--- config.mk ---
export PLATFORM = ihp-sg13g2
export DESIGN_NAME = pe_result_collector
export DESIGN_NICKNAME = d
export VERILOG_FILES = /design/src/rtl/pe_pkg.sv /design/src/rtl/pe_sync_fifo.sv /design/src/rtl/pe_result_collector.sv
export SDC_FILE = /design/constraint.sdc
export NUM_CORES = 1
export LEC_CHECK = 0
export BUFFER_PORTS_ARGS = -buffer_cell sg13g2_buf_2
export CORE_MARGIN = 30
export CORE_UTILIZATION = 45
export CTS_BUF_LIST = sg13g2_buf_8
export DETAILED_ROUTE_END_ITERATION = 7
export PLACE_DENSITY = 0.76
export REMOVE_ABC_BUFFERS = 1
export SETUP_SLACK_MARGIN = 0.02
export SYNTH_ARGS = -nofsm -noshare
export SYNTH_HDL_FRONTEND = slang
export SYNTH_HIERARCHICAL = 1
export SYNTH_SLANG_ARGS = --single-unit
--- constraint.sdc ---
create_clock -name clk -period 4.1 [get_ports clk]
set_clock_uncertainty 0.1 [all_clocks]
set_input_delay 0.205 -clock clk [delete_from_list [all_inputs] [get_ports clk]]
set_output_delay 0.205 -clock clk [all_outputs]
set_load 0.02 [all_outputs]
--- src/rtl/pe_pkg.sv ---
// Shared constants and saturation helper for the PE result collector.
package pe_pkg;

  localparam int DEF_RES_W = 37;
  localparam int DEF_OUT_W = 16;
  localparam int DEF_SHIFT = 8;
  localparam int SAT_IN_W  = 64;

  typedef enum logic [1:0] {
    SAT_NONE = 2'b00,
    SAT_HI   = 2'b01,
    SAT_LO   = 2'b10
  } sat_t;

  // Classifies a sign-extended value against the signed range of out_w bits.
  function automatic sat_t sat_width(input logic signed [SAT_IN_W-1:0] x,
                                     input int unsigned out_w);
    logic signed [SAT_IN_W-1:0] max_v;
    logic signed [SAT_IN_W-1:0] min_v;
    sat_t r;
    max_v = (64'sd1 <<< (out_w - 32'd1)) - 64'sd1;
    min_v = -(64'sd1 <<< (out_w - 32'd1));
    if (x > max_v) begin
      r = SAT_HI;
    end else if (x < min_v) begin
      r = SAT_LO;
    end else begin
      r = SAT_NONE;
    end
    return r;
  endfunction

endpackage

--- src/rtl/pe_sync_fifo.sv ---
// Single-clock FIFO with occupancy counter; a word pushed into an empty FIFO
// becomes visible only on the following cycle.
module pe_sync_fifo
  import pe_pkg::*;
#(
  parameter int W     = DEF_OUT_W,
  parameter int DEPTH = 8
) (
  input  logic         clk,
  input  logic         rst_n,
  input  logic         push,
  input  logic         pop,
  input  logic [W-1:0] din,
  output logic [W-1:0] dout,
  output logic         full,
  output logic         empty
);

  localparam int PW = $clog2(DEPTH);
  localparam int CW = $clog2(DEPTH + 1);
  localparam logic [PW-1:0] PTR_ONE  = PW'(1'b1);
  localparam logic [CW-1:0] OCC_ONE  = CW'(1'b1);
  localparam logic [CW-1:0] OCC_FULL = CW'(DEPTH);

  logic [W-1:0]  mem_r [DEPTH];
  logic [PW-1:0] wr_ptr_r;
  logic [PW-1:0] rd_ptr_r;
  logic [CW-1:0] occ_r;

  assign full  = (occ_r == OCC_FULL);
  assign empty = (occ_r == {CW{1'b0}});
  assign dout  = empty ? {W{1'b0}} : mem_r[rd_ptr_r];

  // Storage array, written at the current write pointer.
  always_ff @(posedge clk) begin
    if (push) begin
      mem_r[wr_ptr_r] <= din;
    end
  end

  // Pointers wrap naturally since DEPTH is a power of two.
  always_ff @(posedge clk or negedge rst_n) begin
    if (!rst_n) begin
      wr_ptr_r <= {PW{1'b0}};
      rd_ptr_r <= {PW{1'b0}};
      occ_r    <= {CW{1'b0}};
    end else begin
      if (push) begin
        wr_ptr_r <= wr_ptr_r + PTR_ONE;
      end
      if (pop) begin
        rd_ptr_r <= rd_ptr_r + PTR_ONE;
      end
      case ({push, pop})
        2'b10:   occ_r <= occ_r + OCC_ONE;
        2'b01:   occ_r <= occ_r - OCC_ONE;
        default: occ_r <= occ_r;
      endcase
    end
  end

endmodule

--- src/rtl/pe_result_collector.sv ---
// Rescales PE results (round, shift, saturate) and buffers them in a FIFO.
// Optional ReLU clamp before the FIFO: define PE_RESULT_RELU_EN.
module pe_result_collector
  import pe_pkg::*;
#(
  parameter int RES_W = DEF_RES_W,
  parameter int OUT_W = DEF_OUT_W,
  parameter int SHIFT = DEF_SHIFT,
  parameter int DEPTH = 8
) (
  input  logic             clk,
  input  logic             rst_n,
  input  logic [RES_W-1:0] result,
  input  logic             valid,
  output logic [OUT_W-1:0] out_dat,
  output logic             out_valid,
  input  logic             out_ready,
  output logic             ovf,
  output logic             sat,
  output logic [15:0]      cnt
);

  // One guard bit keeps the rounding add from overflowing; RES_W must stay below SAT_IN_W.
  localparam int EXT_W  = RES_W + 1;
  localparam int RND_SH = (SHIFT > 0) ? SHIFT - 1 : 0;
  localparam logic [EXT_W-1:0] RND_C = (SHIFT > 0) ? (EXT_W'(1'b1) << RND_SH) : {EXT_W{1'b0}};
  localparam logic [OUT_W-1:0] MAX_C = {1'b0, {(OUT_W-1){1'b1}}};
  localparam logic [OUT_W-1:0] MIN_C = {1'b1, {(OUT_W-1){1'b0}}};

  logic signed [EXT_W-1:0]    ext_s;
  logic signed [EXT_W-1:0]    rnd_s;
  logic signed [EXT_W-1:0]    shf_s;
  logic signed [SAT_IN_W-1:0] wide_s;
  sat_t                       sat_code_s;
  logic [OUT_W-1:0]           clip_s;
  logic [OUT_W-1:0]           word_s;
  logic                       clamped_s;

  logic                       s1_vld_r;
  logic [OUT_W-1:0]           s1_dat_r;
  logic                       sat_r;
  logic                       ovf_r;
  logic [15:0]                cnt_r;

  logic                       push_s;
  logic                       pop_s;
  logic                       full_s;
  logic                       empty_s;
  logic                       drop_s;

  // Round half up, arithmetic shift, then clamp to the output range.
  always_comb begin
    ext_s      = {result[RES_W-1], result};
    rnd_s      = ext_s + $signed(RND_C);
    shf_s      = rnd_s >>> SHIFT;
    wide_s     = {{(SAT_IN_W-EXT_W){shf_s[EXT_W-1]}}, shf_s};
    sat_code_s = sat_width(wide_s, OUT_W);
    clamped_s  = 1'b0;
    case (sat_code_s)
      SAT_HI: begin
        clip_s    = MAX_C;
        clamped_s = 1'b1;
      end
      SAT_LO: begin
        clip_s    = MIN_C;
        clamped_s = 1'b1;
      end
      default: clip_s = shf_s[OUT_W-1:0];
    endcase
`ifdef PE_RESULT_RELU_EN
    word_s = clip_s[OUT_W-1] ? {OUT_W{1'b0}} : clip_s;
`else
    word_s = clip_s;
`endif
  end

  // Stage-1 register and sticky saturation flag.
  always_ff @(posedge clk or negedge rst_n) begin
    if (!rst_n) begin
      s1_vld_r <= 1'b0;
      s1_dat_r <= {OUT_W{1'b0}};
      sat_r    <= 1'b0;
    end else begin
      s1_vld_r <= valid;
      if (valid) begin
        s1_dat_r <= word_s;
      end
      if (valid && clamped_s) begin
        sat_r <= 1'b1;
      end
    end
  end

  // A full FIFO still accepts when the head leaves in the same cycle.
  assign pop_s  = ~empty_s & out_ready;
  assign push_s = s1_vld_r & (~full_s | pop_s);
  assign drop_s = s1_vld_r & full_s & ~pop_s;

  // Accepted-word counter and sticky overflow flag.
  always_ff @(posedge clk or negedge rst_n) begin
    if (!rst_n) begin
      cnt_r <= 16'd0;
      ovf_r <= 1'b0;
    end else begin
      if (push_s) begin
        cnt_r <= cnt_r + 16'd1;
      end
      if (drop_s) begin
        ovf_r <= 1'b1;
      end
    end
  end

  pe_sync_fifo #(
    .W     (OUT_W),
    .DEPTH (DEPTH)
  ) u_fifo (
    .clk   (clk),
    .rst_n (rst_n),
    .push  (push_s),
    .pop   (pop_s),
    .din   (s1_dat_r),
    .dout  (out_dat),
    .full  (full_s),
    .empty (empty_s)
  );

  assign out_valid = ~empty_s;
  assign ovf       = ovf_r;
  assign sat       = sat_r;
  assign cnt       = cnt_r;

endmodule

Word-level counts from Yosys, hierarchy flattened
Memory sizes are Yosys's and may differ from the RTL's.
Cells that the tools add are included.
{ "word_totals": {"regBits": 45, "mem_bits_rw": 128, "in_bits": 41, "output_inout_bits": 35, "word_cells": 42, "memories": 1} }
{ "memory_table": {"columns": ["name", "depth", "width", "rd", "rd_clocked_by_memory_dff", "write_ports", "line_no", "rtl"], "rows": [
  ["u_fifo.mem_r", 8, 16, 1, 0, 1, "pe_sync_fifo.sv:25", "logic [W-1:0] mem_r [DEPTH];"]
]} }
{ "op_classes": {"n_addsub": 6, "order_cmp": 2, "eq_ne": 5, "muxes": 8, "n_bitwise": 8, "reduce_logical": 4} }
{ "op_table": {"columns": ["operator", "count"], "rows": [
  ["adder 37 x 9 -> 38 bit (second input constant)", 1],
  ["one-hot mux 16 bit (2 select lines)", 1],
  ["> comparator 30 x 16 -> 1 bit (second input constant)", 1],
  ["< comparator 30 x 16 -> 1 bit (second input constant)", 1],
  ["adder 16 x 1 -> 16 bit (second input constant)", 1],
  ["two-way mux 16 bit", 1],
  ["one-hot mux 4 bit (2 select lines)", 1],
  ["adder 3 x 1 -> 3 bit (second input constant)", 2],
  ["adder 4 x 1 -> 4 bit (second input constant)", 1],
  ["AND 1 bit", 4],
  ["equality test 2 x 1 -> 1 bit (second input constant)", 2],
  ["equality test 2 bit (second input constant)", 2],
  ["equality test 4 bit (second input constant)", 1],
  ["zero test 4 bit", 1],
  ["two-way mux 2 bit", 2],
  ["subtractor 4 x 1 -> 4 bit (second input constant)", 1],
  ["two-way mux 1 bit", 3],
  ["NOT 1 bit", 3],
  ["nonzero test 2 bit", 1],
  ["OR reduction 2 bit", 1],
  ["logical AND 1 bit", 1],
  ["bitwise OR 1 bit", 1]
]} }

Depth between registers and ports, before layout
Gate-level depths: netlist (run 1).
{ "logic_depth": {"depth_word": 8, "ltp_mapped": 11, "mapped_depth_nobuf": 7} }

Modules after synthesis
The synthesis (run 1) kept the hierarchy.
{ "modules_own_cells": {"columns": ["module", "n_inst", "cells_per_inst", "area_per_inst_um2"], "rows": [
  ["pe_sync_fifo", 1, 419, 11675.0],
  ["pe_result_collector", 1, 187, 3307.6]
]} }

Worst setup path before layout (run 1)
No wires, ideal clock.
{ "synth_timing": {"path_kind": "reg-to-reg", "start": "register u_fifo.occ_r[0]", "end": "memory u_fifo/mem_r[1][10] (netlist name)", "t_arrival_ps": 1336, "path_slack_ps": 2542, "path_stages_with_launch": 11, "n_path_buf": 4, "path_cell_list": "dfrbpq_1 buf_8 nor4_2 nand2b_1 a21oi_2 buf_8 nand2_1 nand2b_1 buf_4 buf_4 mux2_1"} }
{ "synth_via": {"elab_chain_len": 7, "word_cells_on_any_way": 9, "cone_classes": "1 x eq/ne; 2 x mux; 5 x bitwise; 1 x reduce/logical"} }
{ "synth_rtl": {"columns": ["element", "line_no", "rtl"], "rows": [
  ["start: declaration", "pe_sync_fifo.sv:28", "logic [CW-1:0] occ_r;"],
  ["start signal: assignment", "pe_sync_fifo.sv:46", "occ_r <= {CW{1'b0}};"],
  ["start signal: assignment", "pe_sync_fifo.sv:55", "2'b10: occ_r <= occ_r + OCC_ONE;"],
  ["start signal: assignment", "pe_sync_fifo.sv:56", "2'b01: occ_r <= occ_r - OCC_ONE;"],
  ["zero test 4 bit", "pe_sync_fifo.sv:31", "assign empty = (occ_r == {CW{1'b0}});"],
  ["named net empty_s", "pe_result_collector.sv:48", "logic empty_s;"],
  ["NOT 1 bit", "pe_result_collector.sv:95", "assign pop_s = ~empty_s & out_ready;"],
  ["AND 1 bit", "pe_result_collector.sv:95", null],
  ["bitwise OR 1 bit", "pe_result_collector.sv:96", "assign push_s = s1_vld_r & (~full_s | pop_s);"],
  ["AND 1 bit", "pe_result_collector.sv:96", null],
  ["named net push_s", "pe_result_collector.sv:45", "logic push_s;"],
  ["two-way mux 1 bit", "pe_sync_fifo.sv:36", "if (push) begin"],
  ["two-way mux 1 bit (implied by the code)", "pe_sync_fifo.sv:37", "mem_r[wr_ptr_r] <= din;"],
  ["end: declaration", "pe_sync_fifo.sv:25", null]
]} }
The timed path passes the listed nets, and every way through them passes these cells.

Worst setup path in the final report (run 1)
{ "layout_timing": {"start": "register u_fifo.rd_ptr_r[0]", "end": "output port out_dat[0]"} }
{ "layout_via": {"elab_chain_len": 2} }
{ "layout_rtl": {"columns": ["element", "line_no", "rtl"], "rows": [
  ["start: declaration", "pe_sync_fifo.sv:27", "logic [PW-1:0] rd_ptr_r;"],
  ["start signal: assignment", "pe_sync_fifo.sv:45", "rd_ptr_r <= {PW{1'b0}};"],
  ["start signal: assignment", "pe_sync_fifo.sv:52", "rd_ptr_r <= rd_ptr_r + PTR_ONE;"],
  ["memory (8 x 16 bit)", null, null],
  ["two-way mux 16 bit", "pe_sync_fifo.sv:32", "assign dout = empty ? {W{1'b0}} : mem_r[rd_ptr_r];"],
  ["end: declaration", "pe_result_collector.sv:15", "output logic [OUT_W-1:0] out_dat,"]
]} }
No other way between the ends.

==> parameters.txt, run 1 <==
Parameter                              Value

Power
  Pwr Density    ~380 mW/mm2
  LEAKAGE    1090 nW
  Worst vdd ir    3480 uV

Finish
  Ratio of cells with drive above 1 in the final layout    about 14%
  Antenna diode count    0
  Nets    899
  Filler instances    between 1500 and 2000
  Synthesis-to-layout area growth    16.4%

Timing
  Final Critical Period    ~2.4 ns
  Worst slew margin    about 70%
  Slew at the pin closest to its max-slew limit    around 0.8 ns
  Post-route worst hold slack    between 0.03 and 0.04 ns
  Finish-stage setup viols    0
  Max-fanout violation count    1
  Count of final hold-check violations    0
  Max Fclk    around 0.42 GHz
  RSZ-0062 raised after global routing    no
  Total count of max-transition violations in the final report    0
  Fin crit share    a little under 60%
  Setup Total Neg Slack    0 ns

Logic synthesis
  Unique masters post-synth    35
  Number of standard cells after synthesis    slightly above 600
  Top cells by area, synth    sg13g2_dfrbpq_1, sg13g2_mux2_1, sg13g2_mux4_1, sg13g2_buf_8, sg13g2_xnor2_1
  Netlist area before placement    roughly 0.015 mm2
  List of most frequent post-synthesis cells    sg13g2_dfrbpq_1, sg13g2_mux2_1, sg13g2_inv_1
  Number of warning messages in the yosys log    4
  Most used flip-flop cell after synthesis    sg13g2_dfrbpq_1
  Post-synthesis area per instance    24.7 um2
  Most common cell in the synthesized netlist    sg13g2_dfrbpq_1
  Cell taking the most area after synthesis    sg13g2_dfrbpq_1
  Area share of the largest cell type after synthesis    about 57%
  Share of synthesized area occupied by flip-flops and latches    56.6%
  Seq cells post-synth    173

Routing
  DRC errors left    0
  WL/cell    approximately 30 um
  Count of TritonRoute iterations in the first routing pass    4
  Total number of vias    5056
  Avg Vias per Cell    approximately 5.8
  Iteration-0 DRC count of the detailed router    about 180
  Antenna viol nets, final    0
  Detailed Route WL    around 26000 um

Critical path
  Crit start category    register
  Data arrival time at the worst-slack endpoint    2.07 ns
  Beginning of the critical path    u_fifo/rd_ptr_r[0]
  Worst setup path category    reg2out
  Crit path required time    between 3 and 4 ns
  Max FO, Critical Path    8
  Type of destination of the critical path    output pin
  Startpoint of the worst-slack reg-to-reg timing path    u_fifo/occ_r[0]

Die
  Std-Cell Rows    48
  Chip Height    242 um
  Width of the die    about 240 um
  Number of well-tap cells placed    0
  I/O Pins    between 70 and 80
  Die area    0.0588 mm2
  Core ar.    about 0.033 mm2
  Initial Util    45.4%

Clocking
  CTS H-tree lvls    5
  Post-CTS setup buffer count    0
  Clk root buf    sg13g2_buf_8
  Source-to-sink clock delay at the later pin of the worst-skew pair    about 0.31 ns
  Clock transition time at the flip-flop clock pins of the worst setup and hold paths    0.03 ns
  TritonCTS clock tree    done
  Number of clock sinks seen by CTS    between 150 and 200
  Post-cts gate resize count    0
  Longest Clk Path Bufs    3
  Clock buffer count from CTS    between 40 and 50

Global routing
  Global-route usage over all layers    5.91%
  GRT Residual Overflow    0
  Vias in the first global route    5537
  Maximum number of pins on one net before global-route repair    17
  Antenna violations before repair    0
  Wire length of the first global-routing pass    roughly 40000 um

Outcome
  Violated checks    fanout limit
  Run status    finished, violations left

Flow run
  Max_cap viols    0

Place
  HPWL after detailed placement    ~19000 um
  Total of buffers placed on input and output ports    between 60 and 70
  Placer congestion estimate    around 0.50

Worst hold path
  Hold WC Path Type    in2async
per-stage QoR:
step	instances	power, W	cell area, um2	utilization (%)	worst slack (ns)
after global routing	869	0.00691	17400	52.8	1.58
after global placement	806	0.00524	16200	49.1	2.00
after detailed placement	806	0.00528	16200	49.1	1.97
after CTS	869	0.00667	17400	52.8	1.67
final	869	0.00661	17400	52.8	1.73
after floorplan	681	0.00477	15200	-	2.06
path summary, 6_finish.rpt:
kind	slack, ns	to	depth (start not counted)
min in group clk	0.04	s1_dat_r[15]	3
hold / removal	0.04	cnt[1]	1
setup reg to reg	2.00	u_fifo/mem_r[4][10]	7
hold reg to reg	0.18	cnt[15]	1
max in group asynchronous	3.05	s1_dat_r[0]	4
setup / recovery	1.73	out_dat[0]	6
cells by family after synthesis:
family / synth area share, %
xor gates and xnor gates: 3.68
AOI/OAI and AO/OA: 3.47
DFF: 56.6
buffers and inverters: 6.49
and+or+nand+nor: 5.97
other: 0.0484
muxes: 23.8
layout by cell type, fill, tap and decap left out, types with 2 or more instances in the layout:
master           count
sg13g2_nand3_1       9
sg13g2_nor2_1       16
sg13g2_buf_1        57
sg13g2_nand4_1      14
sg13g2_buf_8        49
sg13g2_nor2_2        2
sg13g2_nor4_2        2
sg13g2_tiehi       128
sg13g2_and2_1        2
sg13g2_mux2_1      128
sg13g2_a22oi_1      18
sg13g2_nor2b_1       3
sg13g2_inv_1        56
sg13g2_nor3_1       12
sg13g2_buf_2        68
sg13g2_mux4_1       32
sg13g2_and4_1        2
sg13g2_dfrbpq_1    173
sg13g2_a21oi_1       5
sg13g2_xnor2_1      24
sg13g2_nand2_1      19
sg13g2_nor4_1        3
sg13g2_a221oi_1     15
sg13g2_and3_1        3
sg13g2_a21o_1        3
sg13g2_xor2_1       14
sg13g2_nand2b_1      4
per-layer routing:
metal | GRT usage, % | wire, um | vias up
Metal1 | - | - | 2722
Metal2 | 14.7 | 13900 | 2263
Metal3 | 9.36 | 11100 | 71
Metal4 | 0.134 | 677 | 0
Metal5 | 0 | 0 | -
critical path: stages (launching register included):
cell and delay [ns]:
sg13g2_dfrbpq_1 0.37, sg13g2_buf_1 0.38, sg13g2_buf_1 0.42, sg13g2_mux4_1 0.33
sg13g2_a22oi_1 0.11, sg13g2_inv_1 0.05, sg13g2_buf_2 0.10
state kept, by name (all words and copies together), names as in the netlist:
name	count
cnt	16
ovf	1
s1_dat_r	16
s1_vld_r	1
sat	1
u_fifo/mem_r	128
u_fifo/occ_r	4
u_fifo/rd_ptr_r	3
u_fifo/wr_ptr_r	3
power by group:
group	switching (W)	internal [W]	total [W]
clock network	0.000501	0.000884	0.00139
registers	0.000280	0.00323	0.00351
logic	0.000720	0.000991	0.00171
total	0.00150	0.00511	0.00661
timing repair:
item	4_1_cts	5_1_grt
setup endpoints to repair	0	0
hold buffers	1	0
endpoints found under the hold margin	1	0
cell type report:
class                           count  area, um2  area share, %
Clock inverter                     13       70.8          0.406
Sequential cell                   173       8480           48.6
Inverter                           43        234           1.34
Timing Repair Buffer              126       1050           6.00
Tie cell                          128        929           5.33
Clock buffer                       49       1160           6.63
Multi-Input combinational cell    337       5530           31.7
No activity file was read; power rests on OpenSTA's default activity.
==> run 2, diff against run 1 <==
==> constraint.sdc (replaced) <==
create_clock -name clk -period 2.3 [get_ports clk]
set_clock_uncertainty 0.1 [all_clocks]
set_input_delay 0.115 -clock clk [delete_from_list [all_inputs] [get_ports clk]]
set_output_delay 0.115 -clock clk [all_outputs]
set_load 0.02 [all_outputs]
==> run 2 against run 1 <==
  * The run still ends with fanout limit unresolved
  * Final area increased by 1.9%
  * Sequential share of layout area decreased by 0.90 points
  * Die area unchanged
  * Wire length increased by 2.7%
  * Setup slack got worse by 1.4 ns
  * Total power increased by 79%
  * Clock-buffer cell count unchanged
==> parameters.txt, run 2 (synthesis gave the netlist of run 1 again) <==
Parameter                              Value

Critical path
  Crit path required time    2.39 ns (was 3.80 ns)
  Crit start category    input pin (was register)
  Data arrival time at the worst-slack endpoint    2.04 ns (was 2.07 ns)
  Worst setup path category    in2reg (was reg2out)
  Type of destination of the critical path    register (was output pin)
  Worst Reg2Reg Path Length in Cells    8 (was 7)
  Max FO, Critical Path    5 (was 8)

Routing
  Routed Metal4 length    1010 um (was 677 um)
  Count of TritonRoute iterations in the first routing pass    4 (unchanged)
  Iteration-0 DRC count of the detailed router    269 (was 184)
  Total number of vias    5231 (was 5056)
  DRC errors left    0 (unchanged)
  Avg Vias per Cell    5.87 (was 5.82)
  Detailed Route WL    26300 um (was 25600 um)
  Amount of wire on Metal3 after detailed routing    11000 um (was 11100 um)
  Antenna viol nets, final    0 (unchanged)
  Metal2 layer wirelength in the final routing    14300 um (was 13900 um)
  WL/cell    29.5 um (about the same)

Clocking
  Clk root buf    sg13g2_buf_8 (unchanged)
  Post-cts gate resize count    0 (unchanged)
  Clock buffer count from CTS    49 (unchanged)
  CTS H-tree lvls    5 (unchanged)
  Source-to-sink clock delay at the later pin of the worst-skew pair    0.31 ns (about the same)
  Clock transition time at the flip-flop clock pins of the worst setup and hold paths    0.03 ns (about the same)
  Longest Clk Path Bufs    3 (unchanged)
  Number of clock sinks seen by CTS    173 (unchanged)
  TritonCTS clock tree    done (unchanged)

Timing
  Worst slew margin    83.4% (was 68.9%)
  Max Fclk    0.512 GHz
  RSZ-0062 raised after global routing    no (unchanged)
  Count of final hold-check violations    0 (unchanged)
  Fin crit share    84.9%
  Final Critical Period    around 2.0 ns
  Setup Total Neg Slack    0 ns (unchanged)
  Slew at the pin closest to its max-slew limit    0.416 ns (was 0.781 ns)
  Finish-stage setup viols    0 (unchanged)
  Max-fanout violation count    1 (unchanged)
  Total count of max-transition violations in the final report    0 (unchanged)

Global routing
  Vias in the first global route    5550 (was 5537)
  Wire length of the first global-routing pass    40400 um (was 39300 um)
  Global-route usage over all layers    6.10% (was 5.91%)
  Antenna violations before repair    0 (unchanged)
  Maximum number of pins on one net before global-route repair    17 (unchanged)
  GRT Residual Overflow    0 (unchanged)

Finish
  Area of all placed cells without fillers    0.0178 mm2 (was 0.0174 mm2)
  Top register by number of flip-flops    u_fifo/mem_r (unchanged)
  Max reg flops    128 (unchanged)
  Synthesis-to-layout area growth    18.6% (was 16.4%)
  Most frequent cells in the layout    sg13g2_dfrbpq_1, sg13g2_mux2_1, sg13g2_tiehi (unchanged)
  Ratio of cells with drive above 1 in the final layout    15.0% (was 14.5%)
  Core Util, Final    53.8% (was 52.8%)
  Most common cell after layout, fill and taps aside    sg13g2_dfrbpq_1 (unchanged)
  Nets    921 (was 899)
  Antenna diode count    0 (unchanged)

Power
  Sw frac    23.0% (was 22.7%)
  Relative contribution of sequential cells to total power    52.9% (was 53.1%)
  Part of the power in the clock network    20.8% (was 21.0%)
  Share of power burned in combinational logic    26.3% (was 25.9%)
  LEAKAGE    1080 nW (was 1090 nW)
  Internal Dissipation    0.00914 W (was 0.00511 W)
  Pwr Density    668 mW/mm2 (was 379 mW/mm2)
  Reported net switching power    0.00272 W (was 0.00150 W)
  Worst vdd ir    7780 uV (was 3480 uV)

Worst hold path
  Hold WC Path Type    in2reg (was in2async)
  Hold path depth    4

Die
  Width of the die    242 um (unchanged)
  Die area    0.0588 mm2 (unchanged)
  Number of well-tap cells placed    0 (unchanged)
  Chip Height    242 um (unchanged)
  Core ar.    0.0330 mm2 (unchanged)
  Initial Util    45.4% (unchanged)
  Std-Cell Rows    48 (unchanged)
  I/O Pins    76 (unchanged)

Outcome
  Violated checks    fanout limit (unchanged)
  Run status    finished, violations left (unchanged)

Place
  Placer congestion estimate    0.496 (was 0.502)
  Total of buffers placed on input and output ports    68 (unchanged)
  Cell area after placement    0.0163 mm2 (was 0.0162 mm2)
  HPWL after detailed placement    19500 um (was 18900 um)

Flow run
  Max_cap viols    0 (unchanged)
[run 2: cell types whose count changed in the layout (fill, tap and decap cells not counted)]
cell and delta:
sg13g2_buf_2 +6, sg13g2_dlygate4sd3_1 +15, sg13g2_buf_4 +1, sg13g2_buf_1 -1, sg13g2_buf_8 +1
[run 2: worst max-delay path, cell delays in order]
cell and delay [ns]:
sg13g2_dlygate4sd3_1 0.34, sg13g2_buf_2 0.09, sg13g2_nand4_1 0.33, sg13g2_nor2_2 0.27, sg13g2_nand4_1 0.20, sg13g2_nor4_1 0.21, sg13g2_o21ai_1 0.10, sg13g2_dlygate4sd3_1 0.39
[run 2: layer usage]
metal	up-vias	share of wire (%)	global-route usage, %
Metal1	2768	-	-
Metal2	2352	54	15.5
Metal3	111	42	9.35
Metal4	0	3.8	0.252
Metal5	-	0	0
[run 2: layout make-up]
type	count	area, um2
Tie cell	128	929
Fill cell	1699	15200
Multi-Input combinational cell	337	5530
Timing Repair Buffer	148	1380
Clock buffer	49	1160
Inverter	43	234
Clock inverter	13	70.8
Sequential cell	173	8480
[run 2: final timing paths]
path | start | to | slack, ns
max | result[8] | s1_dat_r[15] | 0.35
max reg2reg | u_fifo/occ_r[0] | cnt[9] | 0.48
min reg2reg | cnt[15] | cnt[15] | 0.18
min in group asynchronous | rst_n | u_fifo/occ_r[1] | 0.27
min | result[10] | s1_dat_r[2] | 0.02
max in group asynchronous | rst_n | s1_dat_r[0] | 1.06
[run 2: timing repair]
item | in CTS | in global routing
hold endpoints to repair | 16 | 0
setup buffers | 0 | 0
hold buffers | 16 | 0
[run 2: per-stage QoR]
step | std cells | hold slack [ns] | power [W] | worst slack (ns)
2_1_floorplan | 681 | 0.0472 | 0.00850 | 0.262
3_3_place_gp | 813 | 0.144 | 0.00937 | 0.526
3_5_place_dp | 813 | 0.145 | 0.00945 | 0.475
4_1_cts | 891 | 0.00400 | 0.0120 | 0.360
5_1_grt | 891 | 0.0136 | 0.0124 | 0.183
6_report | 891 | 0.0153 | 0.0119 | 0.348
[run 2: power groups by stage]
stage          clock network (W)  logic, W  registers [W]
4_1_cts                  0.00249   0.00318        0.00628
3_3_place_gp                   0   0.00310        0.00628
5_1_grt                  0.00263   0.00340        0.00638
3_5_place_dp                   0   0.00314        0.00631
6_report                 0.00247   0.00312        0.00627
2_1_floorplan                  0   0.00219        0.00631
==> run 3, diff against run 2 <==
--- a/config.mk
+++ b/config.mk
@@ -5,12 +5,13 @@
 export SDC_FILE = /design/constraint.sdc
 export NUM_CORES = 1
 export LEC_CHECK = 0
+export ABC_AREA = 1
 export BUFFER_PORTS_ARGS = -buffer_cell sg13g2_buf_2
 export CORE_MARGIN = 30
 export CORE_UTILIZATION = 45
 export CTS_BUF_LIST = sg13g2_buf_8
 export DETAILED_ROUTE_END_ITERATION = 7
-export PLACE_DENSITY = 0.76
+export PLACE_DENSITY = 0.78
 export REMOVE_ABC_BUFFERS = 1
 export SETUP_SLACK_MARGIN = 0.02
 export SYNTH_ARGS = -nofsm -noshare
==> constraint.sdc (replaced) <==
create_clock -name clk -period 1.6 [get_ports clk]
set_clock_uncertainty 0.1 [all_clocks]
set_input_delay 0.08 -clock clk [delete_from_list [all_inputs] [get_ports clk]]
set_output_delay 0.08 -clock clk [all_outputs]
set_load 0.02 [all_outputs]
==> run 3 against run 2 <==
  * Sequential share of layout area shrank 6.5 points
  * Setup slack got worse by 0.86 ns
  * Clock-buffer cell count stayed put
  * Highest routed layer is now Metal5
  * Die area up 5.9%
  * Hold slack better by 0.0041 ns
  * Clock power grew 44%
  * Sequential power up 42%
  * Utilization grew 3.8 points
  * The flow finishes with violations (fanout limit, setup timing)
==> parameters.txt, run 3 <==
Parameter                              Value

Finish
  Max reg flops    128 (unchanged)
  Filler instances    1903 (was 1699)
  Nets    1485 (was 921)
  Most frequent cells in the layout    sg13g2_nand2_1, sg13g2_dfrbpq_1, sg13g2_buf_1 (was sg13g2_dfrbpq_1, sg13g2_mux2_1, sg13g2_tiehi)
  Combined area of the multi-input logic cells    0.00654 mm2 (was 0.00553 mm2)
  Synthesis-to-layout area growth    27.4% (was 18.6%)
  Area taken by flip-flops and latches    0.00849 mm2 (was 0.00848 mm2)
  Most common cell after layout, fill and taps aside    sg13g2_nand2_1 (was sg13g2_dfrbpq_1)
  Top register by number of flip-flops    u_fifo/mem_r (unchanged)
  Antenna diode count    0 (unchanged)
  Ratio of cells with drive above 1 in the final layout    19.4% (was 15.0%)

Clocking
  Source-to-sink clock delay at the later pin of the worst-skew pair    0.30 ns (was 0.31 ns)
  Clock transition time at the flip-flop clock pins of the worst setup and hold paths    0.03 ns (about the same)
  Longest Clk Path Bufs    3 (unchanged)
  Number of clock sinks seen by CTS    173 (unchanged)
  Clock buffer count from CTS    49 (unchanged)
  TritonCTS clock tree    done (unchanged)
  CTS H-tree lvls    5 (unchanged)
  Clk root buf    sg13g2_buf_8 (unchanged)

Routing
  Detailed Route WL    34400 um (was 26300 um)
  DRC errors left    0 (unchanged)
  Total number of vias    8294 (was 5231)
  Avg Vias per Cell    5.70 (was 5.87)
  WL/cell    23.7 um (was 29.5 um)
  Antenna viol nets, final    0 (unchanged)
  Count of TritonRoute iterations in the first routing pass    4 (unchanged)
  Iteration-0 DRC count of the detailed router    463 (was 269)

Logic synthesis
  Unique masters post-synth    34 (was 35)
  Netlist area before placement    0.0162 mm2 (was 0.0150 mm2)
  List of most frequent post-synthesis cells    sg13g2_nand2_1, sg13g2_dfrbpq_1, sg13g2_o21ai_1 (was sg13g2_dfrbpq_1, sg13g2_mux2_1, sg13g2_inv_1)
  Share of synthesized area occupied by flip-flops and latches    52.4% (was 56.6%)
  Most used flip-flop cell after synthesis    sg13g2_dfrbpq_1 (unchanged)
  Most common cell in the synthesized netlist    sg13g2_nand2_1 (was sg13g2_dfrbpq_1)
  Number of warning messages in the yosys log    4 (unchanged)
  Cell taking the most area after synthesis    sg13g2_dfrbpq_1 (unchanged)
  Post-synthesis area per instance    15.7 um2 (was 24.7 um2)
  Area share of the largest cell type after synthesis    52.4% (was 56.6%)
  Top cells by area, synth    sg13g2_dfrbpq_1, sg13g2_nand2_1, sg13g2_o21ai_1, sg13g2_nand3_1, sg13g2_nand2b_1 (was sg13g2_dfrbpq_1, sg13g2_mux2_1, sg13g2_mux4_1, sg13g2_buf_8, sg13g2_xnor2_1)
  Seq cells post-synth    173 (unchanged)
  Number of standard cells after synthesis    1028 (was 606)

Timing
  Worst slew margin    90.7% (was 83.4%)
  Setup Total Neg Slack    -7.71 ns (was 0 ns)
  RSZ-0062 raised after global routing    yes (was no)
  Total count of max-transition violations in the final report    0 (unchanged)
  Max Fclk    roughly 0.47 GHz
  Finish-stage setup viols    17 (was 0)
  Worst setup margin    -0.508 ns (was 0.348 ns)
  Final Critical Period    approximately 2.1 ns
  Max-fanout violation count    1 (unchanged)
  Fin crit share    132%
  Slew at the pin closest to its max-slew limit    0.232 ns (was 0.416 ns)
  Count of final hold-check violations    0 (unchanged)

Die
  I/O Pins    76 (unchanged)
  Number of well-tap cells placed    0 (unchanged)
  Chip Height    250 um (was 242 um)
  Core ar.    0.0357 mm2 (was 0.0330 mm2)
  Std-Cell Rows    50 (was 48)
  Initial Util    45.2% (was 45.4%)
  Die area    0.0623 mm2 (was 0.0588 mm2)
  Width of the die    250 um (was 242 um)

Critical path
  Worst Reg2Reg Path Length in Cells    11 (was 8)
  Number of cells on the critical path    25 (was 8)
  Crit start category    input pin (unchanged)
  Worst path buffer plus inverter count    7 (was 3)
  Worst setup path category    in2reg (unchanged)
  Type of destination of the critical path    register (unchanged)
  Slowest cell delay on critical path    0.13 ns (was 0.39 ns)
  CP dominant cell by count    sg13g2_nand2_2
  Max FO, Critical Path    8 (was 5)
  Data arrival time at the worst-slack endpoint    2.19 ns (was 2.04 ns)
  Slowest stage cell on the critical path    sg13g2_nand3_1 (was sg13g2_dlygate4sd3_1)
  Crit path required time    1.68 ns (was 2.39 ns)
  Category of cells accounting for the largest share of critical-path delay    simple AND/OR/NAND/NOR gates (unchanged)

Outcome
  Run status    finished, violations left (unchanged)
  Violated checks    fanout limit, setup timing (was fanout limit)

Power
  Pwr Density    871 mW/mm2 (was 668 mW/mm2)
  Worst vdd ir    20800 uV (was 7780 uV)
  LEAKAGE    1080 nW (about the same)

Global routing
  Antenna violations before repair    0 (unchanged)
  Wire length of the first global-routing pass    54000 um (was 40400 um)
  Global-route usage over all layers    7.34% (was 6.10%)
  Vias in the first global route    8193 (was 5550)
  Maximum number of pins on one net before global-route repair    17 (unchanged)
  GRT Residual Overflow    0 (unchanged)

Worst hold path
  Hold path depth    4 (unchanged)
  Hold WC Path Type    in2reg (unchanged)

Place
  Placer congestion estimate    0.516 (was 0.496)
  Worst slack after detailed placement    -0.659 ns (was 0.475 ns)
  Total of buffers placed on input and output ports    68 (unchanged)
  HPWL after detailed placement    24500 um (was 19500 um)

Flow run
  Max_cap viols    0 (unchanged)
-- run 3: what timing repair did --
action | CTS | global route
setup endpoints to repair | 64 | 163
hold buffers | 2 | 0
setup buffers | 57 | 21
pin swaps | 13 | 21
resized for setup | 36 | 83
hold endpoints to repair | 8 | 0
-- run 3: area by class of cell --
type	count	share of cell area (%)
clock inverters	13	0.343
inverters	79	2.45
tie cells	128	4.51
clock buffers	49	5.61
repair buffers	291	14.1
multi-input cells	722	31.8
flip-flops and latches	173	41.2
-- run 3: worst paths after layout --
check	slack (ns)	startpoint	endpoint
max	-0.51	result[8]	s1_dat_r[6]
min	0.02	out_ready	ovf
max reg2reg	0.07	cnt[2]	cnt[15]
min reg2reg	0.18	sat	sat
max in group asynchronous	0.67	rst_n	s1_vld_r
min in group asynchronous	0.24	rst_n	cnt[0]
-- run 3: metrics by stage --
step                hold WS, ns  utilization [%]  power [W]  instance area [um2]  instances
CTS                      0.0144             56.3     0.0176                20100       1438
detailed placement        0.176             51.0     0.0139                18200       1317
global route            0.00535             57.6     0.0189                20600       1455
global placement          0.172             51.0     0.0137                18200       1317
floorplan                0.0122                -     0.0118                16300       1102
finish                   0.0194             57.6     0.0179                20600       1455
-- run 3: cell families (layout without fill, tap and decap cells) --
logic type	Yosys count	after routing	share of synthesized area, %
and+or+nand+nor	506	506	25.8
AOI/OAI and AO/OA	183	183	10.6
DFF	173	173	52.4
buffers and inverters	132	432	8.10
xor gates and xnor gates	33	33	2.96
other	1	128	0.0449
-- run 3: routing by layer --
metal | GRT usage [%] | wire [um] | up-vias
Metal1 | - | - | 4210
Metal2 | 18.5 | 18500 | 3809
Metal3 | 11.2 | 14300 | 273
Metal4 | 0.544 | 1670 | 2
Metal5 | 0 | 7 | -
-- run 3: worst reg2reg max path: stages (launching register included) --
cell and delay, ns:
sg13g2_dfrbpq_2 0.19, sg13g2_and3_1 0.14, sg13g2_inv_2 0.04, sg13g2_nor2_2 0.07
sg13g2_inv_2 0.03, sg13g2_nor2_2 0.05, sg13g2_nand4_1 0.14, sg13g2_nor2_2 0.09
sg13g2_nand3_1 0.14, sg13g2_nor4_2 0.18, sg13g2_nand3_1 0.13, sg13g2_xnor2_1 0.11
-- run 3: report_power, final --
group	internal [W]	total [W]	switching [W]
sequential	0.00826	0.00892	0.000658
clock	0.00227	0.00356	0.00129
combinational	0.00238	0.00547	0.00309
